This design was run with modified .lib files in place of the original ASAP7 PDK's. Gate delays, capacitances and power were changed (see the excerpt below), so these are not the results of the original ASAP7. The PDK's .lef, .gds and wire RC files are unchanged.

## config.mk

```make
export PLATFORM = asap7
export DESIGN_NAME = buffer_fill_ctrl
export DESIGN_NICKNAME = d
export VERILOG_FILES = /design/src/rtl/buffer_fill_ctrl.sv
export SDC_FILE = /design/constraint.sdc
export NUM_CORES = 1
export LEC_CHECK = 0
export BC_NLDM_LIB_FILES = /design/modified/asap7sc7p5t_AO_RVT_FF_nldm_211120.lib /design/modified/asap7sc7p5t_INVBUF_RVT_FF_nldm_220122.lib /design/modified/asap7sc7p5t_OA_RVT_FF_nldm_211120.lib /design/modified/asap7sc7p5t_SIMPLE_RVT_FF_nldm_211120.lib /design/modified/asap7sc7p5t_SEQ_RVT_FF_nldm_220123.lib
export BUFFER_PORTS_ARGS = -buffer_cell BUFx4_ASAP7_75t_R
export CAP_MARGIN = 40
export CORE_MARGIN = 1.5
export CORE_UTILIZATION = 50
export CORNER = BC
export CTS_CLUSTER_DIAMETER = 50
export DETAILED_ROUTE_END_ITERATION = 12
export PLACE_DENSITY = 0.74
export REMOVE_ABC_BUFFERS = 1
export SLEW_MARGIN = 40
export SYNTH_ARGS = -nofsm -noshare
export SYNTH_HDL_FRONTEND = slang
export SYNTH_SLANG_ARGS = --single-unit
```

## constraint.sdc

```tcl
# times in ps, capacitances in fF
create_clock -name CLK -period 280 [get_ports CLK]
set_input_delay 70 -clock CLK [delete_from_list [all_inputs] [get_ports CLK]]
set_output_delay 70 -clock CLK [all_outputs]
set_load 0.5 [all_outputs]
```

## src/rtl/buffer_fill_ctrl.sv

```systemverilog
// buffer_fill_ctrl: fills the 512 x 16-bit capture buffer from SDRAM.
// Issues one burst read at a time, writes returned beats to consecutive
// halfword addresses, and reports BUSY/DONE/ERR to the RAM test console.
module buffer_fill_ctrl #(
    parameter int SDRAM_AW  = 24,
    parameter int BURST_LEN = 8
) (
    input  logic                CLK,
    input  logic                RESET,
    input  logic                START,
    input  logic [SDRAM_AW-1:0] BASE_ADDR,
    input  logic [9:0]          COUNT,
    input  logic                ABORT,
    output logic                BUSY,
    output logic                DONE,
    output logic                ERR,
    output logic                RD_REQ,
    output logic [SDRAM_AW-1:0] RD_ADDR,
    input  logic                RD_ACK,
    input  logic                RD_VALID,
    input  logic [15:0]         RD_DATA,
    output logic                MEM_WE,
    output logic [8:0]          MEM_ADDR,
    output logic [15:0]         MEM_WD
);

    localparam logic [2:0] S_IDLE  = 3'd0;
    localparam logic [2:0] S_REQ   = 3'd1;
    localparam logic [2:0] S_DATA  = 3'd2;
    localparam logic [2:0] S_DRAIN = 3'd3;
    localparam logic [2:0] S_FIN   = 3'd4;

    localparam logic [9:0]          LAST_BEAT = 10'(BURST_LEN - 1);
    localparam logic [SDRAM_AW-1:0] ADDR_STEP = SDRAM_AW'(BURST_LEN);
    localparam logic [9:0]          MAX_FILL  = 10'd512;

    logic [2:0]          state;
    logic [SDRAM_AW-1:0] addr;
    logic [9:0]          remain;
    logic [8:0]          widx;
    logic [9:0]          beat;
    logic                err_q;
    logic                we_q;
    logic [8:0]          waddr_q;
    logic [15:0]         wd_q;

    logic       last_beat;
    logic       has_room;
    logic [9:0] remain_after;
    logic       stray;

    // Beat bookkeeping shared by DATA and DRAIN; stray beats are any arriving with no burst outstanding
    always_comb begin
        last_beat    = RD_VALID && (beat == LAST_BEAT);
        has_room     = (remain != '0);
        remain_after = remain - {9'd0, has_room};
        stray        = RD_VALID && ((state == S_IDLE) || (state == S_REQ) || (state == S_FIN));
    end

    // Control FSM, address/count tracking, sticky error and registered buffer write port
    always_ff @(posedge CLK) begin
        if (RESET) begin
            state   <= S_IDLE;
            addr    <= '0;
            remain  <= '0;
            widx    <= '0;
            beat    <= '0;
            err_q   <= 1'b0;
            we_q    <= 1'b0;
            waddr_q <= '0;
            wd_q    <= '0;
        end else begin
            we_q <= 1'b0;

            // An accepted START clears ERR, but a stray beat in that same cycle still flags it
            if (state == S_IDLE && START) begin
                err_q <= stray;
            end else if (stray) begin
                err_q <= 1'b1;
            end

            case (state)
                S_IDLE: begin
                    if (START) begin
                        if (COUNT == '0) begin
                            state <= S_FIN;
                        end else begin
                            state  <= S_REQ;
                            addr   <= BASE_ADDR;
                            remain <= (COUNT > MAX_FILL) ? MAX_FILL : COUNT;
                            widx   <= '0;
                        end
                    end
                end
                S_REQ: begin
                    if (RD_ACK) begin
                        addr  <= addr + ADDR_STEP;
                        beat  <= '0;
                        state <= ABORT ? S_DRAIN : S_DATA;
                    end else if (ABORT) begin
                        state <= S_IDLE;
                    end
                end
                S_DATA: begin
                    if (RD_VALID) begin
                        beat <= beat + 10'd1;
                        if (has_room && !ABORT) begin
                            we_q    <= 1'b1;
                            waddr_q <= widx;
                            wd_q    <= RD_DATA;
                            widx    <= widx + 9'd1;
                            remain  <= remain_after;
                        end
                    end
                    // Abort on the final beat of a burst leaves nothing to drain
                    if (ABORT) begin
                        state <= last_beat ? S_IDLE : S_DRAIN;
                    end else if (last_beat) begin
                        state <= (remain_after != '0) ? S_REQ : S_FIN;
                    end
                end
                S_DRAIN: begin
                    if (RD_VALID) begin
                        beat <= beat + 10'd1;
                        if (last_beat) begin
                            state <= S_IDLE;
                        end
                    end
                end
                S_FIN: begin
                    state <= S_IDLE;
                end
                default: begin
                    state <= S_IDLE;
                end
            endcase
        end
    end

    // Status and request outputs decoded from the current state
    always_comb begin
        BUSY     = (state != S_IDLE);
        DONE     = (state == S_FIN);
        RD_REQ   = (state == S_REQ);
        RD_ADDR  = (state == S_REQ) ? addr : '0;
        ERR      = err_q;
        MEM_WE   = we_q;
        MEM_ADDR = waddr_q;
        MEM_WD   = wd_q;
    end

endmodule

```

## asap7_excerpts/config.mk

```make
# Excerpt of asap7/config.mk
# A value set with ?= is a default, which the design's own settings replace.
export DONT_USE_CELLS          = *x1p*_ASAP7* *xp*_ASAP7*
export DONT_USE_CELLS          += SDF* ICG*
export MIN_ROUTING_LAYER       ?= M2
export MIN_CLK_ROUTING_LAYER   ?= M4
export MAX_ROUTING_LAYER       ?= M7
```

## asap7_excerpts/tech.lef

```lef
# Excerpt of asap7/lef/asap7_tech_1x_201209.lef
LAYER M2
  TYPE ROUTING ;
  DIRECTION HORIZONTAL ;
  WIDTH 0.018 ;
  PITCH 0.045 0.036 ;
END M2
LAYER M3
  TYPE ROUTING ;
  DIRECTION VERTICAL ;
  PITCH 0.036 ;
  WIDTH 0.018 ;
END M3
LAYER M4
  TYPE ROUTING ;
  DIRECTION HORIZONTAL ;
  PITCH 0.048 ;
  WIDTH 0.024 ;
END M4
LAYER M5
  TYPE ROUTING ;
  DIRECTION VERTICAL ;
  PITCH 0.048 ;
  WIDTH 0.024 ;
END M5
LAYER M6
  TYPE ROUTING ;
  DIRECTION HORIZONTAL ;
  PITCH 0.064 ;
  WIDTH 0.032 ;
END M6
LAYER M7
  TYPE ROUTING ;
  DIRECTION VERTICAL ;
  PITCH 0.064 ;
  WIDTH 0.032 ;
  TYPE ROUTING ;
  DIRECTION VERTICAL ;
END M7
# Excerpt of asap7/lef/asap7sc7p5t_28_R_1x_220121a.lef
SITE asap7sc7p5t
  CLASS CORE ;
  SIZE 0.054 BY 0.270 ;
END asap7sc7p5t
```

## asap7_excerpts/setRC.tcl

```tcl
# Excerpt of asap7/setRC.tcl
# Resistance in kohm and capacitance in fF, per um of wire. Final timing uses extracted values instead.
set_layer_rc -layer M2 -resistance 4.62311E-02 -capacitance 1.84542E-01
set_layer_rc -layer M3 -resistance 3.63251E-02 -capacitance 1.53955E-01
set_layer_rc -layer M4 -resistance 2.03083E-02 -capacitance 1.89434E-01
set_layer_rc -layer M5 -resistance 1.93005E-02 -capacitance 1.71593E-01
set_layer_rc -layer M6 -resistance 1.18619E-02 -capacitance 1.76146E-01
set_layer_rc -layer M7 -resistance 1.25311E-02 -capacitance 1.47030E-01
set_wire_rc -signal -resistance 3.23151E-02 -capacitance 1.73323E-01
set_wire_rc -clock -resistance 5.13971E-02 -capacitance 1.44549E-01
```

## asap7_excerpts/modified/cells.lib

```liberty
/* modified .lib: these are not the original PDK's values */
/* Excerpt of the modified library that the flow read. It holds, for a selection of cell families,
   the type with the most instances after synthesis of run 1. It also covers part of the worst setup
   path after synthesis of run 1. Some of that path's arcs have their delay table, with only the
   index points near the path's slews and loads. Further tables are examples, with their first few
   index points only. All files have the units and conditions of the first. Everything else is left
   out. */
/* /design/modified/asap7sc7p5t_AO_RVT_FF_nldm_211120.lib (modified) */
library (asap7sc7p5t_AO_RVT_FF_nldm_211120) {
  delay_model : table_lookup;
  capacitive_load_unit (1,ff);
  leakage_power_unit : "1pW";
  time_unit : "1ps";
  voltage_unit : "1V";
  input_threshold_pct_fall : 50;
  input_threshold_pct_rise : 50;
  nom_voltage : 0.77;
  output_threshold_pct_fall : 50;
  output_threshold_pct_rise : 50;
  slew_lower_threshold_pct_fall : 10;
  slew_lower_threshold_pct_rise : 10;
  slew_upper_threshold_pct_fall : 90;
  slew_upper_threshold_pct_rise : 90;
  lu_table_template (delay_template_7x7_x1) {
    variable_1 : input_net_transition;
    variable_2 : total_output_net_capacitance;
  }
  power_lut_template (power_template_7x7_x1) {
    variable_1 : input_transition_time;
    variable_2 : total_output_net_capacitance;
  }
  cell (AO21x1_ASAP7_75t_R) {
    area : 0.08748;
    leakage_power () {
      value : 45.9285;
    }
    pin (Y) {
      direction : output;
      function : "(A1 * A2) + (B)";
      timing () {
        related_pin : "A1";
        timing_sense : positive_unate;
        timing_type : combinational;
        cell_rise (delay_template_7x7_x1) {
          index_1 ("5, 10, 20");
          index_2 ("0.72, 1.44");
          values ( \
            "11.3211, 13.4096", \
            "12.1272, 14.2191", \
            "13.4618, 15.592" \
          );
        }
      }
      internal_power () {
        related_pin : "B";
        when : "(!A1 * !A2)";
        rise_power (power_template_7x7_x1) {
          index_1 ("5, 10, 20");
          index_2 ("0.72, 1.44, 2.88");
          values ( \
            "0.156949, 0.164333, 0.170736", \
            "0.149413, 0.155489, 0.162117", \
            "0.145001, 0.150508, 0.157508" \
          );
        }
      }
    }
    pin (A1) {
      direction : input;
      capacitance : 0.719209;
    }
    pin (A2) {
      direction : input;
      capacitance : 0.735641;
    }
    pin (B) {
      direction : input;
      capacitance : 0.735977;
    }
  }
}
/* /design/modified/asap7sc7p5t_INVBUF_RVT_FF_nldm_220122.lib (modified) */
library (asap7sc7p5t_INVBUF_RVT_FF_nldm_211120) {
  lu_table_template (delay_template_7x7_x1) {
    variable_1 : input_net_transition;
    variable_2 : total_output_net_capacitance;
  }
  power_lut_template (power_template_7x7_x1) {
    variable_1 : input_transition_time;
    variable_2 : total_output_net_capacitance;
  }
  cell (BUFx2_ASAP7_75t_R) {
    area : 0.0729;
    leakage_power () {
      value : 73.062;
    }
    pin (Y) {
      direction : output;
      function : "A";
      timing () {
        related_pin : "A";
        timing_sense : positive_unate;
        timing_type : combinational;
        cell_rise (delay_template_7x7_x1) {
          index_1 ("10, 20, 40");
          index_2 ("2.88, 5.76, 11.52");
          values ( \
            "18.6837, 23.2798, 31.9694", \
            "21.7282, 26.3126, 35.001", \
            "25.9661, 30.5656, 39.3369" \
          );
        }
      }
      internal_power () {
        related_pin : "A";
        rise_power (power_template_7x7_x1) {
          index_1 ("5, 10, 20");
          index_2 ("1.44, 2.88, 5.76");
          values ( \
            "0.193764, 0.202607, 0.211992", \
            "0.187964, 0.195664, 0.204598", \
            "0.18304, 0.188419, 0.193205" \
          );
        }
      }
    }
    pin (A) {
      direction : input;
      capacitance : 0.68091;
    }
  }
  cell (INVx1_ASAP7_75t_R) {
    area : 0.04374;
    leakage_power () {
      value : 19.8959;
    }
    pin (Y) {
      direction : output;
      function : "!A";
      timing () {
        related_pin : "A";
        timing_sense : negative_unate;
        timing_type : combinational;
        cell_rise (delay_template_7x7_x1) {
          index_1 ("5, 10, 20");
          index_2 ("0.72, 1.44, 2.88");
          values ( \
            "5.5599, 7.67398, 11.8137", \
            "7.14212, 9.4742, 13.5953", \
            "9.38125, 12.479, 17.3602" \
          );
        }
        cell_fall (delay_template_7x7_x1) {
          index_1 ("10, 20, 40");
          index_2 ("2.88, 5.76, 11.52");
          values ( \
            "12.2793, 19.4126, 33.7562", \
            "15.5076, 22.9491, 37.1902", \
            "20.1898, 29.4299, 44.1795" \
          );
        }
      }
    }
    pin (A) {
      direction : input;
      capacitance : 0.813622;
    }
  }
}
/* /design/modified/asap7sc7p5t_OA_RVT_FF_nldm_211120.lib (modified) */
library (asap7sc7p5t_OA_RVT_FF_nldm_211120) {
  lu_table_template (delay_template_7x7_x1) {
    variable_1 : input_net_transition;
    variable_2 : total_output_net_capacitance;
  }
  cell (OA211x2_ASAP7_75t_R) {
    area : 0.11664;
    leakage_power () {
      value : 88.9947;
    }
    pin (Y) {
      direction : output;
      function : "(A1 * B * C) + (A2 * B * C)";
      timing () {
        related_pin : "A1";
        timing_sense : positive_unate;
        timing_type : combinational;
        cell_rise (delay_template_7x7_x1) {
          index_1 ("5, 10, 20");
          index_2 ("1.44, 2.88, 5.76");
          values ( \
            "22.65, 26.0249, 31.5989", \
            "24.3111, 27.574, 33.1748", \
            "27.5092, 30.8513, 36.431" \
          );
        }
      }
    }
    pin (A1) {
      direction : input;
      capacitance : 0.470814;
    }
    pin (A2) {
      direction : input;
      capacitance : 0.496265;
    }
    pin (B) {
      direction : input;
      capacitance : 0.380205;
    }
    pin (C) {
      direction : input;
      capacitance : 0.389117;
    }
  }
}
/* /design/modified/asap7sc7p5t_SIMPLE_RVT_FF_nldm_211120.lib (modified) */
library (asap7sc7p5t_SIMPLE_RVT_FF_nldm_250407) {
  lu_table_template (delay_template_7x7) {
    variable_1 : input_net_transition;
    variable_2 : total_output_net_capacitance;
  }
  cell (AND2x2_ASAP7_75t_R) {
    area : 0.08748;
    cell_leakage_power : 59.4032;
    leakage_power () {
      value : 59.4032;
    }
    pin (Y) {
      direction : output;
      function : "(A * B)";
      timing () {
        related_pin : "B";
        timing_sense : positive_unate;
        timing_type : combinational;
        cell_rise (delay_template_7x7) {
          index_1 ("20, 40");
          index_2 ("1.44, 2.88");
          values ( \
            "22.7823, 25.8313", \
            "27.084, 30.1946" \
          );
        }
      }
    }
    pin (A) {
      direction : input;
      capacitance : 0.475043;
    }
    pin (B) {
      direction : input;
      capacitance : 0.484689;
    }
  }
  cell (NAND2x1_ASAP7_75t_R) {
    area : 0.08748;
    cell_leakage_power : 37.2416;
    leakage_power () {
      value : 37.2416;
    }
    pin (Y) {
      direction : output;
      function : "(!A) + (!B)";
      timing () {
        related_pin : "A";
        timing_sense : negative_unate;
        timing_type : combinational;
        cell_rise (delay_template_7x7) {
          index_1 ("5, 10, 20");
          index_2 ("0.72, 1.44");
          values ( \
            "8.29779, 10.4402", \
            "10.0516, 12.2068", \
            "13.1549, 15.7193" \
          );
        }
      }
    }
    pin (A) {
      direction : input;
      capacitance : 0.938713;
    }
    pin (B) {
      direction : input;
      capacitance : 0.940078;
    }
  }
  cell (NOR2x1_ASAP7_75t_R) {
    area : 0.08748;
    cell_leakage_power : 29.8174;
    leakage_power () {
      value : 29.8174;
    }
    pin (Y) {
      direction : output;
      function : "(!A * !B)";
      timing () {
        related_pin : "A";
        timing_sense : negative_unate;
        timing_type : combinational;
        cell_rise (delay_template_7x7) {
          index_1 ("5, 10");
          index_2 ("0.72, 1.44");
          values ( \
            "6.6585, 8.51233", \
            "7.85451, 9.76751" \
          );
        }
      }
    }
    pin (A) {
      direction : input;
      capacitance : 1.32912;
    }
    pin (B) {
      direction : input;
      capacitance : 1.34711;
    }
  }
  cell (OR3x1_ASAP7_75t_R) {
    area : 0.08748;
    cell_leakage_power : 50.2366;
    leakage_power () {
      value : 50.2366;
    }
    pin (Y) {
      direction : output;
      function : "(A) + (B) + (C)";
      timing () {
        related_pin : "A";
        timing_sense : positive_unate;
        timing_type : combinational;
        cell_fall (delay_template_7x7) {
          index_1 ("10, 20, 40, 80");
          index_2 ("1.44, 2.88, 5.76");
          values ( \
            "20.2604, 24.2219, 31.0948", \
            "22.9075, 26.8691, 33.745", \
            "27.1304, 31.1941, 38.2092", \
            "33.3392, 37.4318, 44.4748" \
          );
        }
      }
    }
    pin (A) {
      direction : input;
      capacitance : 0.634084;
    }
    pin (B) {
      direction : input;
      capacitance : 0.594791;
    }
    pin (C) {
      direction : input;
      capacitance : 0.62688;
    }
  }
  cell (XNOR2x2_ASAP7_75t_R) {
    area : 0.16038;
    cell_leakage_power : 101.881;
    leakage_power () {
      value : 101.881;
    }
    pin (Y) {
      direction : output;
      function : "(A * B) + (!A * !B)";
      timing () {
        related_pin : "A";
        timing_sense : non_unate;
        timing_type : combinational;
        cell_rise (delay_template_7x7) {
          index_1 ("5, 10");
          index_2 ("1.44, 2.88");
          values ( \
            "17.0029, 18.8622", \
            "17.9504, 19.8141" \
          );
        }
      }
    }
    pin (A) {
      direction : input;
      capacitance : 1.22293;
    }
    pin (B) {
      direction : input;
      capacitance : 1.1462;
    }
  }
}
/* /design/modified/asap7sc7p5t_SEQ_RVT_FF_nldm_220123.lib (modified) */
library (asap7sc7p5t_SEQ_RVT_FF_nldm_220123) {
  lu_table_template (delay_template_7x7) {
    variable_1 : input_net_transition;
    variable_2 : total_output_net_capacitance;
  }
  power_lut_template (passive_power_template_7x1) {
    variable_1 : input_transition_time;
  }
  cell (DFFHQNx1_ASAP7_75t_R) {
    area : 0.2916;
    leakage_power () {
      value : 119.051;
    }
    pin (QN) {
      direction : output;
      function : "IQN";
      timing () {
        related_pin : "CLK";
        timing_sense : non_unate;
        timing_type : rising_edge;
        cell_rise (delay_template_7x7) {
          index_1 ("5, 10, 20");
          index_2 ("2.88, 5.76");
          values ( \
            "51.0395, 61.9794", \
            "52.8866, 63.8512", \
            "56.0048, 66.9466" \
          );
        }
      }
    }
    pin (CLK) {
      direction : input;
      capacitance : 0.615972;
      internal_power () {
        when : "(!D * !QN)";
        fall_power (passive_power_template_7x1) {
          index_1 ("5, 10");
          values ( \
            "0.963518, 0.955741" \
          );
        }
      }
    }
    pin (D) {
      direction : input;
      capacitance : 0.733193;
    }
    ff (IQN,IQNN) {
      clocked_on : "CLK";
      next_state : "!D";
    }
  }
}
```

Results with the modified .lib:
The excerpt's cells in the synthesized netlist of run 1
{"cell": "DFFHQNx1", "count": 83, "total_area_um2": 24.203}
{"cell": "INVx1", "count": 78, "total_area_um2": 3.412}
{"cell": "BUFx2", "count": 58, "total_area_um2": 4.228}
{"cell": "AO21x1", "count": 47, "total_area_um2": 4.112}
{"cell": "OA211x2", "count": 35, "total_area_um2": 4.082}
{"cell": "AND2x2", "count": 35, "total_area_um2": 3.062}
{"cell": "NOR2x1", "count": 32, "total_area_um2": 2.799}
{"cell": "NAND2x1", "count": 29, "total_area_um2": 2.537}
{"cell": "OR3x1", "count": 21, "total_area_um2": 1.837}
{"cell": "XNOR2x2", "count": 3, "total_area_um2": 0.481}
{"cell": "types not in the excerpt (29)", "count": 201, "total_area_um2": 23.663}
{"cell": "all cells", "count": 622, "total_area_um2": 74.416}

Worst setup path after synthesis of run 1, arc by arc
No wires, ideal clock.
{"block": "synth_launch", "path_type": "reg-to-output", "launch_clk_at_ps": 0.0}
{"cell": "DFFHQNx1", "arc": "CLK -> QN", "edge_in_out": "rise -> rise", "input_slew_ps": 0.0, "fanout": 6, "output_load_fF": 4.08, "cell_delay_ps": 53.7}
{"cell": "INVx1", "arc": "A -> Y", "edge_in_out": "rise -> fall", "input_slew_ps": 39.1, "fanout": 7, "output_load_fF": 4.31, "cell_delay_ps": 24.5}
{"cell": "OR3x1", "arc": "A -> Y", "edge_in_out": "fall -> fall", "input_slew_ps": 31.3, "fanout": 3, "output_load_fF": 2.17, "cell_delay_ps": 27.3}
{"cell": "INVx1", "arc": "A -> Y", "edge_in_out": "fall -> rise", "input_slew_ps": 14.9, "fanout": 2, "output_load_fF": 1.36, "cell_delay_ps": 10.7}
{"cell": "BUFx2", "arc": "A -> Y", "edge_in_out": "rise -> rise", "input_slew_ps": 13.2, "fanout": 10, "output_load_fF": 7.53, "cell_delay_ps": 26.9}
{"cell": "BUFx2", "arc": "A -> Y", "edge_in_out": "rise -> rise", "input_slew_ps": 28.2, "fanout": 10, "output_load_fF": 7.89, "cell_delay_ps": 31.3}
{"cell": "AND2x2", "arc": "B -> Y", "edge_in_out": "rise -> rise", "input_slew_ps": 29.8, "fanout": 1, "output_load_fF": 0.50, "cell_delay_ps": 22.9}
{"block": "synth_capture", "t_arrival_ps": 197.3, "required_ps": 210.0, "setup_slack_ps": 12.7}

Results with the modified .lib:
==> out/results.ini, run 1 <==
[outcome]
status=complete, but fails checks
violations=negative setup slack

[route]
num_vias=5940
vias_per_cell=7.306
first_iter_violations=176
ant_nets=0
routed_wl_mm=1.726
drc=0
wl_per_cell_um=2.123
first_pass_iters=4

[sta]
period_needed_ps=289.7
finalWorstSetupSlack_ps=-9.667
rsz0062_at_grt=yes
final-setup-viol-count=22
period_share_pct=103.5
slew_headroom_pct=74.13
max_freq_mhz=3452
whs_ps=31.74
skew_ps=4.148
fin_tns_setup_ps=-142.1
worstMarginPinSlew_ps=82.77
hold_violations=0
finalMaxSlewViolations=0

[worst_setup_path]
criticalPathCategory=reg2out
worstPathArrival_ps=220
cp_slowest_stage_delay_ps=51
r2r_cells=7
worstPathRequired_ps=210
crit_chain=INVx1 -> OR3x2 -> BUFx6f -> BUFx12f -> NOR2x1 -> BUFx4
slowest_stage=DFFHQNx1
crit_path_start_kind=flip-flop
cp_num_cells=6
crit_fanout=6
timing.critical_path.from=state[1]$_SDFFE_PP0P_
cp-end-kind=output pin
r2r_slack_ps=8
crit_end=RD_ADDR[12]
r2r_end=MEM_WD[13]$_SDFFE_PP0P_
crit_buf_inv=4
r2r_start=state[2]$_SDFFE_PP0P_
crit_family=buffers and inverters

[synthesis]
synth_most_common_cell=DFFHQNx1
synth.area.top_cells=DFFHQNx1 33%, BUFx2 5.7%, AO21x1 5.5%
ys_ff_latch=83
synth_common_cells=83 x DFFHQNx1, 78 x INVx1, 58 x BUFx2
synthSimpleGateAreaFrac_pct=27.27
synthArstFlopShare_pct=0
synth_fa_ha_area_share_pct=0
synthesis.instances=622
synth_cell_types=39
synthXorXnorAreaFrac_pct=0.6466
avgSynthCellArea_um2=0.1196
syn_area_um2=74.42
seq_area_frac_synth_pct=32.52
yosysWarningCount=1
yosys.area.top_type=DFFHQNx1
synth_comb_area_leader=compound AO/OA/AOI/OAI gates
ys.flop_type=DFFHQNx1
synth.top_cell.area_share_pct=32.52
synth_compound_area_share_pct=27.80

[clocking]
clockRootBuffer=BUFx4
holdBufCountCts=0
cts_tree=done
clkLatencyLatePin_ps=56
htreeDepth=3
numCtsBuffers=9
cts_sinks=83
path_clk_slew_ps=23
cts_buffer_depth=2

[floorplan]
start_util_pct=51.56
ioPinCount=110
coreArea_um2=144.3
die_w_um=15.20
num_rows=44
die_area_um2=231.0
die_y_um=15.20

[power_and_ir_drop]
fin_total_pwr_mw=2.275
seqPwrFrac_pct=36.0
p_comb_share_pct=49.3
clkPwrFrac_pct=14.7
swShare_pct=37.21
p_sw_mw=0.8464
cellLeakagePower_nw=47.19
p_int_mw=1.428
powerDensity_nw_per_um2=24770
ir_worst_vdd_mv=5.506

[final_layout]
n_antenna_cell=0
drive_gt1_share_pct=43.45
final_area_um2=91.84
nNetsFinal=776
area_growth_syn_to_layout_pct=23.41
instances_no_fill=813

[global_routing]
overflow=0
grt_use_total_pct=8.825
grt_max_degree=50
grt_pass1_wl_mm=2.714
grt_pass1_vias=5631

[place]
postPlaceCellArea_um2=85.22
io_buffer_count=109
gp_congestion=0.5609
dp_hpwl_mm=1.231
placed_cells=776

[min_path]
hold_path.class=in2reg

[job]
maxCapViolations=0

[worst min-delay path by stage]
stage                                    start                   end  cells past startpoint
after CTS                                RESET  addr[8]$_SDFFE_PP0P_                      2
after floorplan           beat[0]$_SDFFE_PP0P_  beat[0]$_SDFFE_PP0P_                      1
after global routing                     RESET  addr[8]$_SDFFE_PP0P_                      2
after global placement    beat[0]$_SDFFE_PP0P_  beat[0]$_SDFFE_PP0P_                      1
after detailed placement  beat[0]$_SDFFE_PP0P_  beat[0]$_SDFFE_PP0P_                      1
final                                    RESET  addr[8]$_SDFFE_PP0P_                      2
[placed cells by master, fill, tap and decap left out, types with 8 or more instances in the layout]
cell,n
NAND2x1,29
OA211x2,35
OR4x1,16
AO32x1,14
AOI21x1,19
BUFx3,29
AND2x2,19
INVx1,74
AND3x1,23
AO21x1,47
OR3x1,20
DFFHQNx1,83
AND4x1,10
OAI21x1,14
AND2x4,16
BUFx6f,30
NAND3x1,8
BUFx4,99
NOR2x1,27
OA21x2,26
OR2x2,20
[per-stage QoR]
stage          worst slack (ps)  util [%]
2_1_floorplan            -196.1         -
3_3_place_gp              17.06     59.04
3_5_place_dp              12.94     59.04
4_1_cts                  -11.86     62.77
5_1_grt                  -16.83     63.63
6_report                 -9.667     63.63
[logic make-up (layout without fill, tap and decap cells)]
family | after synthesis | in the layout
buffers and inverters | 145 | 248
AOI/OAI and AO/OA | 180 | 180
and+or+nand+nor | 211 | 211
xor gates and xnor gates | 3 | 3
DFF | 83 | 83
[metal layers]
layer | wire [um] | vias up | track usage (%)
M7 | 0 | - | 0
M6 | 0 | 0 | 0
M5 | 55 | 0 | 2.516
M4 | 182 | 53 | 2.771
M3 | 817 | 360 | 17.49
M2 | 670 | 3187 | 20.04
M1 | - | 2340 | -
[power groups by stage]
stage	combinational, mW	sequential (mW)	clock, mW
final	1.12	0.819	0.334
after global routing	1.17	0.824	0.348
after CTS	1.06	0.817	0.336
after floorplan	0.739	0.854	0
after detailed placement	0.965	0.843	0
after global placement	0.957	0.842	0
[state kept, by name, summed over array words and instances, names as in the netlist]
signal,count
widx,9
MEM_ADDR,9
remain,10
beat,10
ERR,1
addr,24
MEM_WD,16
state,3
MEM_WE,1
[final cells by class]
cell class | count | area (um2)
clock buffer | 14 | 1.895
clock inverter | 2 | 0.1458
fill | 767 | 52.50
inverter | 78 | 3.528
multi-input combinational | 394 | 42.72
sequential | 83 | 24.20
tap | 88 | 2.566
timing repair buffer | 154 | 16.78
[what timing repair did]
| action | CTS | global route |
|---|---|---|
| setup buffers | 12 | 4 |
| pin swaps | 1 | 2 |
| gates cloned | 3 | 3 |
| gates resized for setup | 60 | 22 |
| setup endpoints to repair | 26 | 26 |
Power figures use the tool's default switching activity.
==> inputs of run 2 (changes only) <==
--- a/config.mk
+++ b/config.mk
@@ -7,13 +7,16 @@
 export LEC_CHECK = 0
 export BC_NLDM_LIB_FILES = /design/modified/asap7sc7p5t_AO_RVT_FF_nldm_211120.lib /design/modified/asap7sc7p5t_INVBUF_RVT_FF_nldm_220122.lib /design/modified/asap7sc7p5t_OA_RVT_FF_nldm_211120.lib /design/modified/asap7sc7p5t_SIMPLE_RVT_FF_nldm_211120.lib /design/modified/asap7sc7p5t_SEQ_RVT_FF_nldm_220123.lib
 export BUFFER_PORTS_ARGS = -buffer_cell BUFx4_ASAP7_75t_R
-export CAP_MARGIN = 40
+export CAP_MARGIN = 20
+export CELL_PAD_IN_SITES_DETAIL_PLACEMENT = 1
+export CELL_PAD_IN_SITES_GLOBAL_PLACEMENT = 1
+export CORE_ASPECT_RATIO = 1.25
 export CORE_MARGIN = 1.5
-export CORE_UTILIZATION = 50
+export CORE_UTILIZATION = 44
 export CORNER = BC
 export CTS_CLUSTER_DIAMETER = 50
 export DETAILED_ROUTE_END_ITERATION = 12
-export PLACE_DENSITY = 0.74
+export PLACE_DENSITY_LB_ADDON = 0.1
 export REMOVE_ABC_BUFFERS = 1
 export SLEW_MARGIN = 40
 export SYNTH_ARGS = -nofsm -noshare
Results with the modified .lib:
==> out/results.ini, run 2 (synthesis results as in run 1) <==
[outcome]
status=complete, but fails checks
violations=negative setup slack

[final_layout]
largest_reg_flops=24
nNetsFinal=772
n_antenna_cell=0
drive_gt1_share_pct=42.36
fillers=1194
area_growth_syn_to_layout_pct=23.59
instances_no_fill=826
layout_common_cells=98 x BUFx4, 83 x DFFHQNx1, 75 x INVx1, 47 x AO21x1, 35 x OA211x2
final_util_pct=55.36
final_common_cell=BUFx4
regMostFlops=addr

[worst_setup_path]
worstPathArrival_ps=221
cp-end-kind=output pin
crit_path_start_kind=flip-flop
r2r_start=state[1]$_SDFFE_PP0P_
worstPathRequired_ps=210
timing.critical_path.from=state[2]$_SDFFE_PP0P_
crit_fanout=6
criticalPathCategory=reg2out

[global_routing]
grt_pass1_wl_mm=2.932
overflow=0
grt_max_degree=50
grt_use_total_pct=8.823
grt_pass1_vias=5833

[route]
wl_per_cell_um=2.264
first_pass_iters=4
vias_per_cell=7.260
ant_nets=0
num_vias=5997
drc=0
routed_wl_mm=1.870
first_iter_violations=138

[min_path]
hold_path.class=in2reg
hold_start=BASE_ADDR[20]

[sta]
rsz0062_at_grt=yes
fin_tns_setup_ps=-145.6
hold_violations=0
final-setup-viol-count=17
skew_ps=4.742
worstMarginPinSlew_ps=80.52
max_freq_mhz=3432
finalWorstSetupSlack_ps=-11.40
finalMaxSlewViolations=0
whs_ps=35.98
slew_headroom_pct=74.84
period_needed_ps=291.4
period_share_pct=104.1

[place]
placed_cells=793
dp_hpwl_mm=1.354
gp_congestion=0.5409
io_buffer_count=109

[floorplan]
start_util_pct=44.79
num_rows=53
die_area_um2=256.6
ioPinCount=110
die_w_um=14.63
die_y_um=17.54
coreArea_um2=166.1

[power_and_ir_drop]
powerDensity_nw_per_um2=25130
p_int_mw=1.464
swShare_pct=36.62
clkPwrFrac_pct=16.4
p_sw_mw=0.8463
ir_worst_vdd_mv=5.609
seqPwrFrac_pct=35.4
cellLeakagePower_nw=46.61
p_comb_share_pct=48.2
fin_total_pwr_mw=2.311

[clocking]
path_clk_slew_ps=24
cts_tree=done
clockRootBuffer=BUFx4
holdBufCountCts=0
cts_buffer_depth=2
clkLatencyLatePin_ps=58
cts_sinks=83
htreeDepth=3
numCtsBuffers=9

[job]
maxCapViolations=0

-- run 2: cell count changes in the layout (fill, tap and decap cells not counted), moves of 2 or more --
cell and delta:
NOR2x2 -4, BUFx6f -2, INVx3 -2, NOR2x1 +4
BUFx3 -2
-- run 2: timing repair --
| action | CTS | global route |
|---|---|---|
| gates resized for setup | 9 | 67 |
| hold endpoints to repair | 0 | 0 |
| pin swaps | 1 | 1 |
| setup buffers | 9 | 6 |
| gates cloned | 3 | 2 |
| setup endpoints to repair | 24 | 26 |
-- run 2: final cells by class --
| type | count | area [um2] | area share (%) |
|---|---|---|---|
| multi-input cells | 394 | 42.59 | 46.31 |
| flip-flops and latches | 83 | 24.20 | 26.32 |
| repair buffers | 150 | 16.18 | 17.60 |
| inverters | 78 | 3.499 | 3.805 |
| well taps | 106 | 3.091 | 3.361 |
| clock buffers | 14 | 2.333 | 2.536 |
| clock inverters | 1 | 0.07290 | 0.07926 |
-- run 2: through the flow --
stage / area (um2) / worst slack [ps]
floorplan: 69.08 / -196.1
global placement: 85.72 / 13.36
detailed placement: 85.72 / 12.25
CTS: 89.51 / -12.75
global route: 91.97 / -20.05
finish: 91.97 / -11.40
-- run 2: critical path: stages, from the launching register on --
cell	delay, ps
DFFHQNx1	52
INVx1	12
OR3x2	30
INVx4	14
BUFx6f	20
AND2x4	20
BUFx6f	13
-- run 2: final timing paths --
path | to | slack [ps] | cells after the start
worst max-delay path | RD_ADDR[23] | -11 | 6
worst min-delay path | addr[20]$_SDFFE_PP0P_ | 36 | 3
worst max register to register | addr[22]$_SDFFE_PP0P_ | 22 | 7
worst min register to register | beat[0]$_SDFFE_PP0P_ | 55 | 1
-- run 2: per-layer routing --
metal | global-route usage (%) | vias up | routed length (um)
M7 | 0 | - | 0
M6 | 0 | 0 | 0
M5 | 3.074 | 0 | 82
M4 | 2.169 | 71 | 135
M3 | 18.72 | 276 | 937
M2 | 18.82 | 3319 | 713
M1 | - | 2331 | -
-- run 2: power by group through the flow --
stage               Clock (mW)  Sequential, mW  Combinational [mW]
finish                   0.379           0.818                1.11
global placement             0           0.842               0.965
CTS                      0.383           0.818                1.05
global route             0.395           0.823                1.16
floorplan                    0           0.854               0.739
detailed placement           0           0.844               0.977
==> inputs of run 3 (changes only) <==
--- a/config.mk
+++ b/config.mk
@@ -17,7 +17,6 @@
 export CTS_CLUSTER_DIAMETER = 50
 export DETAILED_ROUTE_END_ITERATION = 12
 export PLACE_DENSITY_LB_ADDON = 0.1
-export REMOVE_ABC_BUFFERS = 1
 export SLEW_MARGIN = 40
 export SYNTH_ARGS = -nofsm -noshare
 export SYNTH_HDL_FRONTEND = slang
Results with the modified .lib:
==> out/results.ini, run 3 (synthesis results as in run 1) <==
[outcome]
status=complete, but fails checks
violations=negative setup slack

[floorplan]
die_w_um=14.63
num_rows=53
die_y_um=17.54
die_area_um2=256.6
ioPinCount=110
start_util_pct=44.79
coreArea_um2=166.1

[route]
first_iter_violations=108
wl_per_cell_um=2.240
vias_per_cell=7.145
routed_wl_mm=1.868
first_pass_iters=4
drc=0
ant_nets=0
num_vias=5959

[sta]
skew_ps=4.968
max_freq_mhz=3434
rsz0062_at_grt=yes
whs_ps=35.24
finalMaxSlewViolations=0
period_needed_ps=291.2
slew_headroom_pct=75.59
final-setup-viol-count=18
finalWorstSetupSlack_ps=-11.18
period_share_pct=104.0
hold_violations=0
worstMarginPinSlew_ps=78.11

[final_layout]
drive_gt1_share_pct=43.13
final_common_cell=BUFx4
area_growth_syn_to_layout_pct=23.14
fillers=1213
largest_reg_flops=24
final_util_pct=55.16
layout_common_cells=102 x BUFx4, 82 x DFFHQNx1, 75 x INVx1, 47 x AO21x1, 39 x BUFx3
regMostFlops=addr
n_antenna_cell=0
nNetsFinal=779

[clocking]
cts_sinks=83
holdBufCountCts=0
cts_buffer_depth=2
path_clk_slew_ps=25
htreeDepth=3
numCtsBuffers=9
cts_tree=done
clockRootBuffer=BUFx4
clkLatencyLatePin_ps=58

[global_routing]
grt_pass1_vias=5871
grt_use_total_pct=8.747
grt_max_degree=28
grt_pass1_wl_mm=2.893
overflow=0

[power_and_ir_drop]
powerDensity_nw_per_um2=24910
ir_worst_vdd_mv=4.803
cellLeakagePower_nw=46.05
fin_total_pwr_mw=2.283

[worst_setup_path]
crit_chain=INVx2 -> OR3x2 -> INVx3 -> BUFx6f -> AND2x2 -> BUFx4
crit_buf_inv=4
slowest_stage=DFFHQNx1
cp_slowest_stage_delay_ps=57
criticalPathCategory=reg2out
crit_family=buffers and inverters
crit_fanout=6
cp-end-kind=output pin
crit_path_start_kind=flip-flop
worstPathArrival_ps=221
worstPathRequired_ps=210

[min_path]
hold_path.class=in2reg

[place]
io_buffer_count=109
gp_congestion=0.5439
dp_hpwl_mm=1.377

[job]
maxCapViolations=0

[synthesis]
syn_nets=678

[run 3: cell count changes in the layout (fill, tap and decap cells not counted), moves of 2 or more]
cell    change
BUFx3      +12
BUFx6f      -9
BUFx4       +4
AND2x2      +3
AND2x4      -3
INVx5       +2
[run 3: area by class of cell]
class / count / area, um2 / area share, %
repair buffers: 157 / 16.33 / 17.82
inverters: 78 / 3.470 / 3.787
flip-flops and latches: 83 / 24.22 / 26.43
well taps: 106 / 3.091 / 3.373
clock buffers: 13 / 1.939 / 2.116
multi-input cells: 394 / 42.31 / 46.17
clock inverters: 3 / 0.2770 / 0.3023
[run 3: routing by layer]
| metal | up-vias | GRT usage, % | routed length [um] |
|---|---|---|---|
| M4 | 82 | 2.246 | 130 |
| M6 | 0 | 0 | 0 |
| M5 | 0 | 3.138 | 90 |
| M2 | 3251 | 18.34 | 719 |
| M7 | - | 0 | 0 |
| M1 | 2346 | - | - |
| M3 | 280 | 18.65 | 928 |
[run 3: worst paths after layout]
path	to	depth (start not counted)	slack, ps	from
max reg2reg	MEM_WD[8]$_SDFFE_PP0P_	7	7	state[2]$_SDFFE_PP0P_
min	addr[20]$_SDFFE_PP0P_	3	35	BASE_ADDR[20]
max	RD_ADDR[18]	6	-11	state[2]$_SDFFE_PP0P_
min reg2reg	beat[0]$_SDFFE_PP0P_	1	54	beat[0]$_SDFFE_PP0P_
[run 3: tightest hold or removal path, delay by kind of cell]
family	cells	cell delay [ps]
buffers and inverters	1	18
AOI/OAI and AO/OA	2	19
[run 3: stage by stage]
stage	setup TNS, ps	area [um2]	setup slack, ps	cells
2_1_floorplan	0	74.42	12.67	622
3_3_place_gp	0	85.42	13.62	793
3_5_place_dp	0	85.42	12.48	793
4_1_cts	-189.1	90.70	-10.38	827
5_1_grt	-279.1	91.64	-17.82	834
6_report	-136.4	91.64	-11.18	834
[run 3: what timing repair did]
| item | CTS | global route |
|---|---|---|
| endpoints found under the setup margin | 26 | 35 |
| gates resized for setup | 45 | 16 |
| gates cloned | 4 | 0 |
| setup buffers | 14 | 9 |
| pin swaps | 4 | 5 |
[run 3: where the power goes]
| part | internal, mW | switching (mW) | total [mW] |
|---|---|---|---|
| clock | 0.164 | 0.193 | 0.357 |
| combinational | 0.520 | 0.587 | 1.11 |
| sequential | 0.750 | 0.0691 | 0.819 |
